## config.mk

```make
export PLATFORM = ihp-sg13g2
export DESIGN_NAME = scan_mux
export DESIGN_NICKNAME = d
export VERILOG_FILES = /design/src/rtl/scan_mux.sv
export SDC_FILE = /design/constraint.sdc
export NUM_CORES = 1
export LEC_CHECK = 0
export ABC_AREA = 1
export BUFFER_PORTS_ARGS = -buffer_cell sg13g2_buf_2
export CORE_UTILIZATION = 47
export CTS_CLUSTER_SIZE = 6
export DETAILED_ROUTE_END_ITERATION = 12
export GPL_TIMING_DRIVEN = 0
export PLACE_DENSITY = 0.81
export SLEW_MARGIN = 15
export SYNTH_ARGS = -nofsm -noshare
export SYNTH_HDL_FRONTEND = slang
export SYNTH_SLANG_ARGS = --single-unit
```

## constraint.sdc

```tcl
create_clock -name clk -period 1.25 [get_ports clk]
set_input_delay 0.25 -clock clk [delete_from_list [all_inputs] [get_ports clk]]
set_output_delay 0.25 -clock clk [all_outputs]
set_load 0.005 [all_outputs]
```

## src/rtl/scan_mux.sv

```systemverilog
// ---------------------------------------------------------------------------
// scan_mux
//   Registered N-channel, W-bit multiplexer with a valid/ready output stream.
//   In manual mode the s port picks the channel. In scan mode an internal
//   pointer walks all channels, holding each for DWELL captured samples.
//
// Ports
//   clk      in   clock, all state on the rising edge
//   rst      in   asynchronous active-high reset
//   i        in   packed channel data, channel k = i[k*WIDTH +: WIDTH]
//   s        in   manual channel select
//   mode     in   0 = manual, 1 = scan (sampled only when a capture happens)
//   en       in   capture enable
//   o        out  registered selected data
//   o_ch     out  channel index o was captured from
//   o_valid  out  o/o_ch/o_err hold a sample
//   o_ready  in   downstream accepts when o_valid && o_ready
//   o_err    out  captured select was >= CHANNELS (o forced to 0)
// ---------------------------------------------------------------------------
module scan_mux #(
    parameter int WIDTH    = 8,
    parameter int CHANNELS = 8,
    parameter int SEL_W    = 3,
    parameter int DWELL    = 4
) (
    input  logic                      clk,
    input  logic                      rst,
    input  logic [CHANNELS*WIDTH-1:0] i,
    input  logic [SEL_W-1:0]          s,
    input  logic                      mode,
    input  logic                      en,
    output logic [WIDTH-1:0]          o,
    output logic [SEL_W-1:0]          o_ch,
    output logic                      o_valid,
    input  logic                      o_ready,
    output logic                      o_err
);

    localparam logic [SEL_W:0]   CH_COUNT   = (SEL_W+1)'(CHANNELS);
    localparam logic [SEL_W-1:0] PTR_LAST   = SEL_W'(CHANNELS - 1);
    localparam logic [7:0]       DWELL_LAST = 8'(DWELL - 1);

    typedef enum logic {
        IDLE = 1'b0,
        HOLD = 1'b1
    } state_t;

    state_t             state_q, state_d;
    logic [WIDTH-1:0]   o_q, o_d;
    logic [SEL_W-1:0]   ch_q, ch_d;
    logic               err_q, err_d;
    logic [SEL_W-1:0]   ptr_q, ptr_d;
    logic [7:0]         dcnt_q, dcnt_d;
    // Mode seen at the previous capture; a 0->1 change restarts the scan.
    logic               mode_prev_q, mode_prev_d;

    // Unpack the channel bus into an array for indexed selection.
    logic [WIDTH-1:0]   ch_data [CHANNELS];

    generate
        for (genvar gi = 0; gi < CHANNELS; gi++) begin : g_unpack
            assign ch_data[gi] = i[gi*WIDTH +: WIDTH];
        end
    endgenerate

    logic               capture;
    logic               accept;
    logic               restart;
    logic [SEL_W-1:0]   scan_ptr;
    logic [7:0]         scan_dcnt;
    logic [SEL_W-1:0]   sel_ch;
    logic [WIDTH-1:0]   sel_data;
    logic               sel_err;

    // Source selection. A select with no matching channel leaves data at 0,
    // which is exactly the out-of-range behaviour wanted on o.
    always_comb begin
        restart   = mode && !mode_prev_q;
        scan_ptr  = restart ? '0 : ptr_q;
        scan_dcnt = restart ? '0 : dcnt_q;
        sel_ch    = mode ? scan_ptr : s;
        sel_data  = '0;
        for (int k = 0; k < CHANNELS; k++) begin
            if (sel_ch == SEL_W'(k)) begin
                sel_data = ch_data[k];
            end
        end
        sel_err = ({1'b0, sel_ch} >= CH_COUNT);
    end

    // Next-state and datapath update.
    always_comb begin
        state_d     = state_q;
        o_d         = o_q;
        ch_d        = ch_q;
        err_d       = err_q;
        ptr_d       = ptr_q;
        dcnt_d      = dcnt_q;
        mode_prev_d = mode_prev_q;

        accept  = (state_q == HOLD) && o_ready;
        // A stalled sample blocks new captures; an accept frees the register
        // in the same cycle so back-to-back capture has no bubble.
        capture = en && ((state_q == IDLE) || o_ready);

        if (capture) begin
            state_d     = HOLD;
            o_d         = sel_data;
            ch_d        = sel_ch;
            err_d       = sel_err;
            mode_prev_d = mode;
            if (mode) begin
                if (scan_dcnt >= DWELL_LAST) begin
                    dcnt_d = '0;
                    ptr_d  = (scan_ptr >= PTR_LAST) ? '0 : scan_ptr + SEL_W'(1);
                end else begin
                    dcnt_d = scan_dcnt + 8'd1;
                    ptr_d  = scan_ptr;
                end
            end
        end else if (accept) begin
            state_d = IDLE;
        end
    end

    always_ff @(posedge clk or posedge rst) begin
        if (rst) begin
            state_q     <= IDLE;
            o_q         <= '0;
            ch_q        <= '0;
            err_q       <= 1'b0;
            ptr_q       <= '0;
            dcnt_q      <= '0;
            mode_prev_q <= 1'b0;
        end else begin
            state_q     <= state_d;
            o_q         <= o_d;
            ch_q        <= ch_d;
            err_q       <= err_d;
            ptr_q       <= ptr_d;
            dcnt_q      <= dcnt_d;
            mode_prev_q <= mode_prev_d;
        end
    end

    assign o       = o_q;
    assign o_ch    = ch_q;
    assign o_err   = err_q;
    assign o_valid = (state_q == HOLD);

endmodule
```

Yosys cells after proc, flatten, opt, wreduce, memory -nomap -nowiden. Cells that the tools add are included.

Logic and storage cells: 42. Bits in registers: 24. Output and inout port bits: 13.

Muxes and demuxes: 16. Bitwise operators: 1. $add $sub $neg: 2. Magnitude comparators: 2. Reduce and logical (&&, ||, !) cells: 8. Eq/ne operators: 7.

Operators by type and width (count): 2-to-1 mux 8 bit (10); equality test 3 bit (second input constant) (4); 2-to-1 mux 3 bit (4); adder 8 x 1 -> 8 bit (second input constant) (1); greater-or-equal comparator 8 x 2 -> 1 bit (second input constant) (1); equality test 3 x 2 -> 1 bit (second input constant) (2); adder 3 x 1 -> 3 bit (second input constant) (1); equality test 3 x 1 -> 1 bit (second input constant) (1); greater-or-equal comparator 3 bit (second input constant) (1); logical AND 1 bit (3); zero test 3 bit (1); 2-to-1 mux 1 bit (2); AND reduction 2 bit (1); nonzero test 2 bit (1); zero test 1 bit (1); logical OR 1 bit (1); inverter 1 bit (1).

Depth between registers and ports, before layout. Gate-level depths: netlist (run 1).

Depth after elaboration: 13. Mapped depth: 12. Gate-level depth less buffers: 11.

Worst setup path after synthesis (run 1). No wires, ideal clock.

Kind: input to register. From: input port mode. To: register o_q[2], in the netlist o[2]. Required time: 1132 ps. Library setup time: 118 ps. Arrival time: 895 ps. Slack: 237 ps. Path buffers: 1. Stages on the path: 11. Cell sequence: inv_4 -> nand2_1 -> nand2_2 -> nor2_2 -> buf_8 -> nand3_1 -> nand2_1 -> nor2_1 -> nand2_1 -> nand2_1 -> nand2_1.

Cells in the longest elaborated chain, start to end: 12. Elaborated cells on any way between the ends: 19. Those cells by class: eq/ne: 7; mux: 10; reduce/logical: 2.

Ends and longest elaborated chain: start: declaration (RTL line 30) `input logic mode,`; logical AND 1 bit (RTL line 78) `restart = mode && !mode_prev_q;`; 2-to-1 mux 3 bit (RTL line 79) `scan_ptr = restart ? '0 : ptr_q;`; 2-to-1 mux 3 bit (*) (RTL line 81) `sel_ch = mode ? scan_ptr : s;`; zero test 3 bit (RTL line 84) `if (sel_ch == SEL_W'(k)) begin`; 2-to-1 mux 8 bit (7 in a row) (RTL line 84); 2-to-1 mux 8 bit (*) (RTL line 84); end signal: assignment (RTL line 129) `o_q <= '0;`; end signal: assignment (RTL line 137) `o_q <= o_d;`; end: declaration (RTL line 49) `logic [WIDTH-1:0] o_q, o_d;`.

Every way passes the cells marked *; elsewhere a longest branch is shown, timed or not. A chain may end at the register's enable or synchronous reset.

Final worst setup path (run 1).
From: register ptr_q[2]. To: register o_q[7], in the netlist o[7].

Cells in the longest elaborated chain, start to end: 11. Elaborated cells on any way between the ends: 18. Those cells by class: eq/ne: 7; mux: 10; reduce/logical: 1.

Ends and longest elaborated chain: start: declaration (RTL line 52) `logic [SEL_W-1:0] ptr_q, ptr_d;`; start signal: assignment (RTL line 140) `ptr_q <= ptr_d;`; 2-to-1 mux 3 bit (*) (RTL line 79); 2-to-1 mux 3 bit (*) (RTL line 81); zero test 3 bit (RTL line 84); 2-to-1 mux 8 bit (7 in a row) (RTL line 84); 2-to-1 mux 8 bit (*) (RTL line 84).

Marks and branches as above.

==> metrics.cfg, run 1 <==
[detailed_routing]
vias_per_cell = 5.18
first_pass_iters = 4
ant_nets = 0
routed_wl_um = 7490
first_iter_violations = 88
wire_per_inst_um = 21.9
drc = 0
route.vias.total = 1773

[pwr]
p_comb_frac = 0.269
p_int_w = 0.00131
netSwitchingFraction = 0.238
vdd_drop_max_uv = 9830
seq_power_share = 0.564
p_switching_w = 0.000409
powerDensity_nw_per_um2 = 460
clock_power_share = 0.167
leakage_nw = 125

[sta]
setup_viol = 0
finalHoldViolations = 0
setup_ws_ns = 0.0881
relSlewSlack = 0.909
drv_fanout = 0
skew_ns = 0.00561
period_needed_ns = 1.16
setup-tns-final_ns = 0
max_freq_ghz = 0.861
period_share = 0.929
tightest_slew_ns = 0.228
drv_slew = 0

[final_layout]
mostFrequentLayoutCells = buf_2, nand2_1, nand3_1, nor2_1, buf_1
nNetsFinal = 414
area_delta_synth_final_pct = 40.1
design_area_um2 = 3730
utilization = 0.694
final_common_cell = buf_2
final_layout_size_suffix_gt1_frac = 0.368
n_antenna_cell = 0

[placed_design]
portBuffers = 83
dp_slack_ns = -0.220
placed_area_um2 = 3500
dp_hpwl_um = 6180
gp_congestion = 0.542

[setup_path]
crit_required_ns = 1.33
path_buf_inv = 3
critPathMaxStageDelay_ns = 0.20
reg2reg_slack_ns = 0.09
r2r-start = ptr_q[2]
arrival_ns = 1.24
path_class = register to register
cp-end-kind = register
path_cells = nand3_1 > nand2_2 > inv_2 > buf_2 > buf_4 > nand3_1 > nand2_1 > nor2_1 > nand2_1 > nor2_1 > nor2_1
rr_worst_depth = 11
crit_fanout = 8
critPathLaunchType = register
r2r_end = o[7]
crit_start = ptr_q[2]
cpMaxStageDelayCell = dfrbpq_1
critical-path-top-delay-family = simple AND/OR/NAND/NOR gates
cp_common_cell = nor2_1

[synthesis]
syn_area_um2 = 2660
ys_types = 22
synthFlopType = dfrbpq_1
ys_seq_area_frac = 0.331
syn_avg_cell_area_um2 = 11.6
synth_cells = 230
synth_nets = 302
ys_ff_latch = 18
yosys_warnings = 1

[clock_tree]
htree_levels = 2
root_buffer = buf_4
clock_latency_ns = 0.19
tritoncts = done
numCtsBuffers = 5
clkTransAtPathRegs_ns = 0.04
clk_path_buf_depth = 2
cts_sinks = 18
holdBufCountCts = 0

[global_routing]
grt.busiest_layer = Metal2
antenna_found_initial = 0
grt_pass1_wl_um = 11100
grt_usage = 0.0825
metal2_usage = 0.207
grt_max_degree = 9
grt_util_metal4 = 0
grt_use_metal3 = 0.133
first_global_vias = 1724
grt.overflow.total = 0

[job]
cap_violations = 0

[floorplan]
die_area_um2 = 12200
boundaryPins = 85
start_util = 0.495
core_um2 = 5380
fp.dieW_um = 110
die_h_um = 110
core.rowCount = 19
tap_cells = 0

[min_path]
min_from = o_ready
min_path_cells = 2
min_path_type = input port to register
hold_path_end = o_valid

[run_status]
outcome = complete, no violations

-- layer usage --
layer	up-vias	routed length (µm)
Metal5	-	0
Metal3	21	3380
Metal4	0	98
Metal1	984	-
Metal2	768	4010
-- how the worst max path moves through the flow --
| stage | end | slack, ns | cells after the start |
|---|---|---|---|
| global placement | o[4] | -0.02 | 12 |
| floorplan | o[2] | 0.24 | 11 |
| finish | o[7] | 0.09 | 11 |
| detailed placement | o[4] | -0.22 | 13 |
| CTS | o[4] | 0.01 | 12 |
| global route | o[6] | -0.0004 | 9 |
-- stage by stage --
step	std cells	hold WS [ns]	power (W)
floorplan	230	0.267	0.00120
global placement	313	0.277	0.00138
detailed placement	324	0.282	0.00140
CTS	332	0.202	0.00169
global route	342	0.206	0.00180
finish	342	0.206	0.00172
-- layout make-up --
class / instances / area, µm²
fillers: 302 / 1650
multi-input cells: 185 / 1570
repair buffers: 105 / 971
flip-flops and latches: 18 / 887
plain buffers: 9 / 105
inverters: 17 / 105
clock buffers: 5 / 72.6
clock inverters: 2 / 10.9
tie cells: 1 / 7.26
-- cells in the mapped netlist (3+ instances only) --
cell type	number	share of area
a21oi_1	5	0.017
buf_1	3	0.0082
buf_2	4	0.014
dfrbpq_1	18	0.33
inv_1	12	0.025
inv_2	4	0.011
nand2_1	64	0.17
nand2_2	7	0.029
nand3_1	41	0.14
nand4_1	4	0.016
nor2_1	23	0.063
nor2_2	6	0.025
nor2b_1	12	0.041
nor3_1	8	0.027
o21ai_1	10	0.034
-- power groups by stage --
stage	Combinational (W)	Sequential, W	Clock [W]
finish	0.000462	0.000969	0.000287
global placement	0.000411	0.000973	0
floorplan	0.000232	0.000965	0
detailed placement	0.000432	0.000971	0
global route	0.000512	0.000978	0.000311
CTS	0.000435	0.000967	0.000290
-- repair_timing --
action	CTS	global route
pin swaps	1	6
setup buffers	1	10
resized for setup	4	13
endpoints found under the setup margin	7	8
-- worst reg2reg max path: cells and delay by family (launching register included) --
kind	cells	stage delay, ns
buf+inv	3	0.26
flops	1	0.20
simple gates	8	0.61
-- registers in the layout, summed over array words and instances (netlist names) --
signal       cells
dcnt_q           2
o_valid          1
o                8
ptr_q            3
mode_prev_q      1
o_ch             3
-- logic make-up (layout without fill, tap and decap cells) --
group	after synthesis	after routing	synth area share
simple gates	167	167	0.522
buf+inv	26	138	0.0790
compound gates	18	18	0.0647
flops	18	18	0.331
other cells	1	1	0.00272
Power figures use the tool's default switching activity.
==> inputs of run 2 (changes only) <==
--- a/config.mk
+++ b/config.mk
@@ -5,13 +5,15 @@
 export SDC_FILE = /design/constraint.sdc
 export NUM_CORES = 1
 export LEC_CHECK = 0
-export ABC_AREA = 1
 export BUFFER_PORTS_ARGS = -buffer_cell sg13g2_buf_2
-export CORE_UTILIZATION = 47
+export CELL_PAD_IN_SITES_DETAIL_PLACEMENT = 1
+export CELL_PAD_IN_SITES_GLOBAL_PLACEMENT = 2
+export CORE_ASPECT_RATIO = 1.75
+export CORE_UTILIZATION = 27
 export CTS_CLUSTER_SIZE = 6
 export DETAILED_ROUTE_END_ITERATION = 12
 export GPL_TIMING_DRIVEN = 0
-export PLACE_DENSITY = 0.81
+export PLACE_DENSITY_LB_ADDON = 0.1
 export SLEW_MARGIN = 15
 export SYNTH_ARGS = -nofsm -noshare
 export SYNTH_HDL_FRONTEND = slang
==> run 2 against run 1 <==
Against the previous run: the run now ends with negative setup slack unresolved; largest cell class unchanged; design area rose by 4.0%; non-clock buffer count rose by 9; synthesized cell count fell by 24%; wire length rose by 25%.
==> metrics.cfg, run 2 <==
[floorplan]
die_area_um2 = 17800  ; +46%
fp.dieW_um = 109  ; -1.5%
start_util = 0.281  ; -0.214
core.rowCount = 33  ; +14
boundaryPins = 85  ; unchanged
tap_cells = 0  ; unchanged
core_um2 = 9100  ; +69%
die_h_um = 164  ; +49%

[synthesis]
synth_compound_area_frac = 0.265  ; +0.200
synth_nets = 247  ; -18%
synthTopCellsByArea = dfrbpq_1, a221oi_1, mux2_1
yosys.area_share.simple = 0.196  ; -0.326
synth_top_area_frac = 0.344  ; +0.0132
yosysMostFrequentCell = dfrbpq_1
ys_types = 28  ; +27%
ys_seq_area_frac = 0.344  ; +0.0132
synth_cells = 175  ; -24%
yosys_warnings = 1  ; unchanged
synthFlopType = dfrbpq_1
synthXorXnorAreaFrac = 0  ; unchanged
yosys.area.top_type = dfrbpq_1
syn_area_um2 = 2560  ; -3.8%
ys_ff_latch = 18  ; unchanged
synth.mux.area_fraction = 0.0942  ; +0.0942
yosys-top-cells-count = dfrbpq_1, a221oi_1, a22oi_1, inv_1, o21ai_1
synth_comb_area_leader = compound AO/OA/AOI/OAI gates
syn_avg_cell_area_um2 = 14.6  ; +26%

[run_status]
outcome = finished with violations
violations = negative setup slack

[setup_path]
critPathMaxStageDelay_ns = 0.19  ; about the same
cpMaxStageDelayCell = dfrbpq_2
arrival_ns = 1.34  ; +0.10 ns
r2r-start = mode_prev_q
cp-end-kind = register
path_class = register to register
path_buf_inv = 3  ; unchanged
path_cells = buf_8 > buf_16 > nand3_1 > nor2b_2 > buf_8 > mux2_1 > a22oi_1 > o21ai_1 > mux2_1
critPathLaunchType = register
critical-path-top-delay-family = multiplexers
crit_required_ns = 1.32  ; about the same
crit_fanout = 7  ; -1
crit_start = mode_prev_q

[sta]
tightest_slew_ns = 0.262  ; +0.0341 ns
period_needed_ns = 1.26  ; +0.102 ns
drv_fanout = 0  ; unchanged
relSlewSlack = 0.895  ; -0.0136
period_share = 1.01  ; +0.0818
setup_viol = 1  ; +1
whs_ns = 0.245  ; +0.0393 ns
setup_ws_ns = -0.0141  ; -0.102 ns
max_freq_ghz = 0.791  ; -8.1%
skew_ns = 0.00487  ; -0.000740 ns
rsz0062_at_grt = true
finalHoldViolations = 0  ; unchanged
drv_slew = 0  ; unchanged

[placed_design]
placed_area_um2 = 3410  ; -2.5%
dp_hpwl_um = 7770  ; +26%
gp_congestion = 0.563  ; +4.0%
portBuffers = 83  ; unchanged

[clock_tree]
numCtsBuffers = 5  ; unchanged
clock_latency_ns = 0.19  ; about the same
tritoncts = done
htree_levels = 2  ; unchanged
clk_path_buf_depth = 2  ; unchanged
cts_sinks = 18  ; unchanged
root_buffer = buf_4
clkTransAtPathRegs_ns = 0.04  ; about the same

[pwr]
clock_power_share = 0.134  ; -0.033
p_comb_frac = 0.400  ; +0.131
powerDensity_nw_per_um2 = 585  ; +27%
vdd_drop_max_uv = 4280  ; -56%
p_int_w = 0.00164  ; +25%
seq_power_share = 0.466  ; -0.098
p_switching_w = 0.000631  ; +54%
leakage_nw = 326  ; +160%
netSwitchingFraction = 0.278  ; +0.0401

[global_routing]
grt.overflow.total = 0  ; unchanged
grt_usage = 0.0714  ; -0.0110
grt_max_degree = 9  ; unchanged
first_global_vias = 1805  ; +4.7%
grt_pass1_wl_um = 13500  ; +22%
antenna_found_initial = 0  ; unchanged

[detailed_routing]
route.vias.total = 1729  ; -2.5%
ant_nets = 0  ; unchanged
wire_per_inst_um = 32.1  ; +47%
first_pass_iters = 4  ; unchanged
vias_per_cell = 5.92  ; +14%
first_iter_violations = 88  ; unchanged
drc = 0  ; unchanged
routed_wl_um = 9370  ; +25%

[final_layout]
largest_reg_flops = 8  ; unchanged
area_delta_synth_final_pct = 51.4
design_area_um2 = 3880  ; +4.0%
nNetsFinal = 364  ; -12%
final_common_cell = buf_2
mostFrequentLayoutCells = buf_2, buf_1, inv_1, dfrbpq_1
num-fill-cells = 696  ; +130%
final_layout_size_suffix_gt1_frac = 0.425  ; +0.0562
n_antenna_cell = 0  ; unchanged

[min_path]
min_path_type = input port to register
min_from = en

[job]
cap_violations = 0  ; unchanged

run 2: cell types whose count changed after synthesis, sizes merged, moves of 5 or more:
cell and change:
a21o +7, a221oi +14, a22oi +13, and2 +7, mux2 +13, nand2 -62
nand2b +5, nand3 -32, nor2 -23, nor2b -6
run 2: metal layers:
layer | vias up | routed length [µm] | global-route usage | part of all wire
Metal5 | - | 0 | 0 | 0
Metal4 | 0 | 303 | 0.00194 | 0.032
Metal3 | 33 | 3500 | 0.0970 | 0.37
Metal2 | 803 | 5560 | 0.203 | 0.59
Metal1 | 893 | - | - | -
run 2: cell type report:
cell class                 instances  area (µm²)  share of cell area
multi-input combinational        128        1430               0.368
clock inverter                     2        10.9             0.00281
tie                                1        7.26             0.00187
inverter                          15        83.5              0.0215
buffer                            11         167              0.0430
sequential                        18         887               0.229
clock buffer                       5        72.6              0.0187
timing repair buffer             112        1220               0.316
run 2: path summary, 6_finish.rpt:
kind / to / slack, ns / cells after the start
min reg2reg: o_ch[1] / 0.28 / 2
max in group asynchronous: o[6] / 0.44 / 4
min in group asynchronous: o[2] / 0.51 / 3
min: o_valid / 0.25 / 2
max: o[1] / -0.01 / 9
max reg2reg: o[1] / -0.01 / 9
run 2: kinds of logic after synthesis:
| logic type | Yosys count |
|---|---|
| DFF | 18 |
| other | 1 |
| AOI/OAI and AO/OA | 60 |
| and+or+nand+nor | 55 |
| buffers and inverters | 28 |
| muxes | 13 |
run 2: stage by stage:
step	setup TNS, ns	utilization	setup slack [ns]	std cells	power, W
after floorplan	0	-	0.108	175	0.00147
after global placement	-0.975	0.364	-0.216	258	0.00176
after detailed placement	-4.34	0.375	-0.546	271	0.00180
after CTS	-0.0220	0.410	-0.0220	287	0.00223
after global routing	-0.454	0.426	-0.114	292	0.00241
final	-0.0141	0.426	-0.0141	292	0.00227
run 2: timing repair:
item	4_1_cts	5_1_grt
endpoints found under the hold margin	0	0
endpoints found under the setup margin	9	9
setup buffers	11	7
hold buffers	0	0
pin swaps	6	13
gates resized for setup	28	13
run 2: power groups by stage:
stage	clock [W]	combinational, W	sequential (W)
2_1_floorplan	0	0.000427	0.00104
3_3_place_gp	0	0.000703	0.00106
3_5_place_dp	0	0.000737	0.00106
4_1_cts	0.000312	0.000872	0.00105
5_1_grt	0.000335	0.00100	0.00107
6_report	0.000304	0.000908	0.00106
run 2: worst register-to-register path: stages, from the launching register on:
cell      delay (ns)
dfrbpq_2        0.19
buf_8           0.08
buf_16          0.07
nand3_1         0.05
nor2b_2         0.18
buf_8           0.12
mux2_1          0.15
a22oi_1         0.10
o21ai_1         0.08
mux2_1          0.13
==> inputs of run 3 (changes only) <==
--- a/config.mk
+++ b/config.mk
@@ -6,6 +6,7 @@
 export NUM_CORES = 1
 export LEC_CHECK = 0
 export BUFFER_PORTS_ARGS = -buffer_cell sg13g2_buf_2
+export CAP_MARGIN = 20
 export CELL_PAD_IN_SITES_DETAIL_PLACEMENT = 1
 export CELL_PAD_IN_SITES_GLOBAL_PLACEMENT = 2
 export CORE_ASPECT_RATIO = 1.75
@@ -13,7 +14,7 @@
 export CTS_CLUSTER_SIZE = 6
 export DETAILED_ROUTE_END_ITERATION = 12
 export GPL_TIMING_DRIVEN = 0
-export PLACE_DENSITY_LB_ADDON = 0.1
+export PLACE_DENSITY = 0.79
 export SLEW_MARGIN = 15
 export SYNTH_ARGS = -nofsm -noshare
 export SYNTH_HDL_FRONTEND = slang
==> run 3 against run 2 <==
Against the previous run: the flow still finishes with violations (negative setup slack); sequential cell count stayed put; worst setup slack worse by 0.050 ns; die area stayed put; final cell count is 2.4% higher; critical path depth is 1 lower; global-route usage is 0.093 points higher; worst hold slack better by 0.0012 ns; critical endpoint is now o[6]; largest power group unchanged; highest routed layer unchanged.
==> metrics.cfg, run 3 (synthesis gave the netlist of run 2 again) <==
[run_status]
outcome = finished with violations
violations = negative setup slack

[floorplan]
die_area_um2 = 17800  ; unchanged
start_util = 0.281  ; unchanged
core.rowCount = 33  ; unchanged
tap_cells = 0  ; unchanged
fp.dieW_um = 109  ; unchanged
die_h_um = 164  ; unchanged
boundaryPins = 85  ; unchanged
core_um2 = 9100  ; unchanged

[global_routing]
grt_use_metal3 = 0.0953  ; -0.00179
grt_pass1_wl_um = 13400  ; -0.80%
metal2_usage = 0.212  ; +0.00885
grt_max_degree = 9  ; unchanged
grt_util_metal4 = 0  ; -0.00194
grt.overflow.total = 0  ; unchanged
antenna_found_initial = 0  ; unchanged
grt.busiest_layer = Metal2
grt_usage = 0.0724  ; +0.000929
first_global_vias = 1823  ; +1.0%

[min_path]
hold_path_end = o_valid
min_from = en
min_path_type = input port to register
min_path_cells = 2  ; unchanged

[setup_path]
reg2reg_slack_ns = -0.06  ; -0.05 ns
critical-path-top-delay-family = compound AO/OA/AOI/OAI gates
critPathLaunchType = register
cpMaxStageDelayCell = a221oi_1
path_buf_inv = 3  ; unchanged
crit_required_ns = 1.32  ; about the same
crit_fanout = 8  ; +1
r2r-start = ptr_q[0]
arrival_ns = 1.38  ; +0.04 ns
rr_worst_depth = 8  ; -1
r2r_end = o[6]
path_class = register to register
critPathMaxStageDelay_ns = 0.26  ; +0.07 ns
cp-end-kind = register
path_cells = buf_8 > o21ai_1 > a21o_1 > buf_2 > buf_4 > a22oi_1 > a221oi_1 > nand2b_1

[placed_design]
dp_hpwl_um = 7670  ; -1.3%
gp_congestion = 0.522  ; -7.3%
portBuffers = 83  ; unchanged

[final_layout]
nNetsFinal = 371  ; +1.9%
utilization = 0.418  ; -0.00857
area_delta_synth_final_pct = 48.4
mostFrequentLayoutCells = buf_2, buf_1, inv_1, dfrbpq_1
final_layout_size_suffix_gt1_frac = 0.408  ; -0.0166
largest_reg_flops = 8  ; unchanged
final_common_cell = buf_2
num-fill-cells = 707  ; +1.6%
n_antenna_cell = 0  ; unchanged

[pwr]
power.total_w = 0.00223  ; -2.0%
powerDensity_nw_per_um2 = 586  ; about the same
leakage_nw = 324  ; -0.50%
vdd_drop_max_uv = 6320  ; +48%

[clock_tree]
htree_levels = 2  ; unchanged
clkTransAtPathRegs_ns = 0.04  ; about the same
root_buffer = buf_4
clock_latency_ns = 0.19  ; about the same
cts_sinks = 18  ; unchanged
clk_path_buf_depth = 2  ; unchanged
numCtsBuffers = 5  ; unchanged
tritoncts = done
holdBufCountCts = 0  ; unchanged

[sta]
period_share = 1.05  ; +0.0398
drv_fanout = 0  ; unchanged
max_freq_ghz = 0.761  ; -3.8%
drv_slew = 0  ; unchanged
finalHoldViolations = 0  ; unchanged
setup_ws_ns = -0.0639  ; -0.0498 ns
setup_viol = 3  ; +2
rsz0062_at_grt = true
skew_ns = 0.00415  ; -0.000724 ns
tightest_slew_ns = 0.270  ; +0.00760 ns
relSlewSlack = 0.892  ; -0.00303
period_needed_ns = 1.31  ; +0.0498 ns

[detailed_routing]
first_iter_violations = 91  ; +3.4%
vias_per_cell = 5.82  ; -1.8%
first_pass_iters = 4  ; unchanged
ant_nets = 0  ; unchanged
wire_per_inst_um = 32.0  ; -0.17%
drc = 0  ; unchanged
route.vias.total = 1739  ; +0.58%
routed_wl_um = 9570  ; +2.2%

[job]
cap_violations = 0  ; unchanged

run 3: cell types whose count changed in the layout (fill, tap and decap cells not counted), sizes merged:
| cell | delta |
|---|---|
| buf | +7 |
run 3: through the flow:
step           area, µm²  TNS [ns]  std cells  hold slack [ns]  worst slack, ns
6_report            3800    -0.110        299            0.247          -0.0639
5_1_grt             3800    -0.549        299            0.244           -0.100
2_1_floorplan       2560         0        175            0.270            0.108
4_1_cts             3760    -0.168        292            0.242          -0.0627
3_3_place_gp        3310    -0.983        258            0.272           -0.216
3_5_place_dp        3410     -4.35        271            0.276           -0.625
run 3: metal layers:
layer   vias up  wire length [µm]
Metal1      902                 -
Metal2      802              5900
Metal3       35              3510
Metal4        0               157
Metal5        -                 0
run 3: timing repair:
item	4_1_cts	5_1_grt
resized for setup	26	5
endpoints found under the setup margin	10	10
setup buffers	16	10
pin swaps	6	11
run 3: how the worst max path moves through the flow:
stage                startpoint   end  slack [ns]  cells past startpoint
global route           ptr_q[2]  o[5]       -0.10                      9
floorplan              ptr_q[2]  o[1]        0.11                      7
detailed placement         mode  o[6]       -0.63                     10
global placement           mode  o[6]       -0.22                      8
finish                 ptr_q[0]  o[6]       -0.06                      8
CTS                 mode_prev_q  o[6]       -0.06                      9
run 3: power by group:
part	switching, W	internal [W]	total, W
Sequential	0.0000896	0.000981	0.00107
Combinational	0.000405	0.000454	0.000859
Clock	0.000144	0.000152	0.000296
run 3: area by class of cell:
class                   instances  area (µm²)  share of cell area
clock buffers                   5        72.6              0.0191
plain buffers                  12         161              0.0425
inverters                      15        83.5              0.0220
clock inverters                 2        10.9             0.00286
flip-flops and latches         18         887               0.233
multi-input cells             128        1430               0.375
repair buffers                118        1150               0.303
tie cells                       1        7.26             0.00191
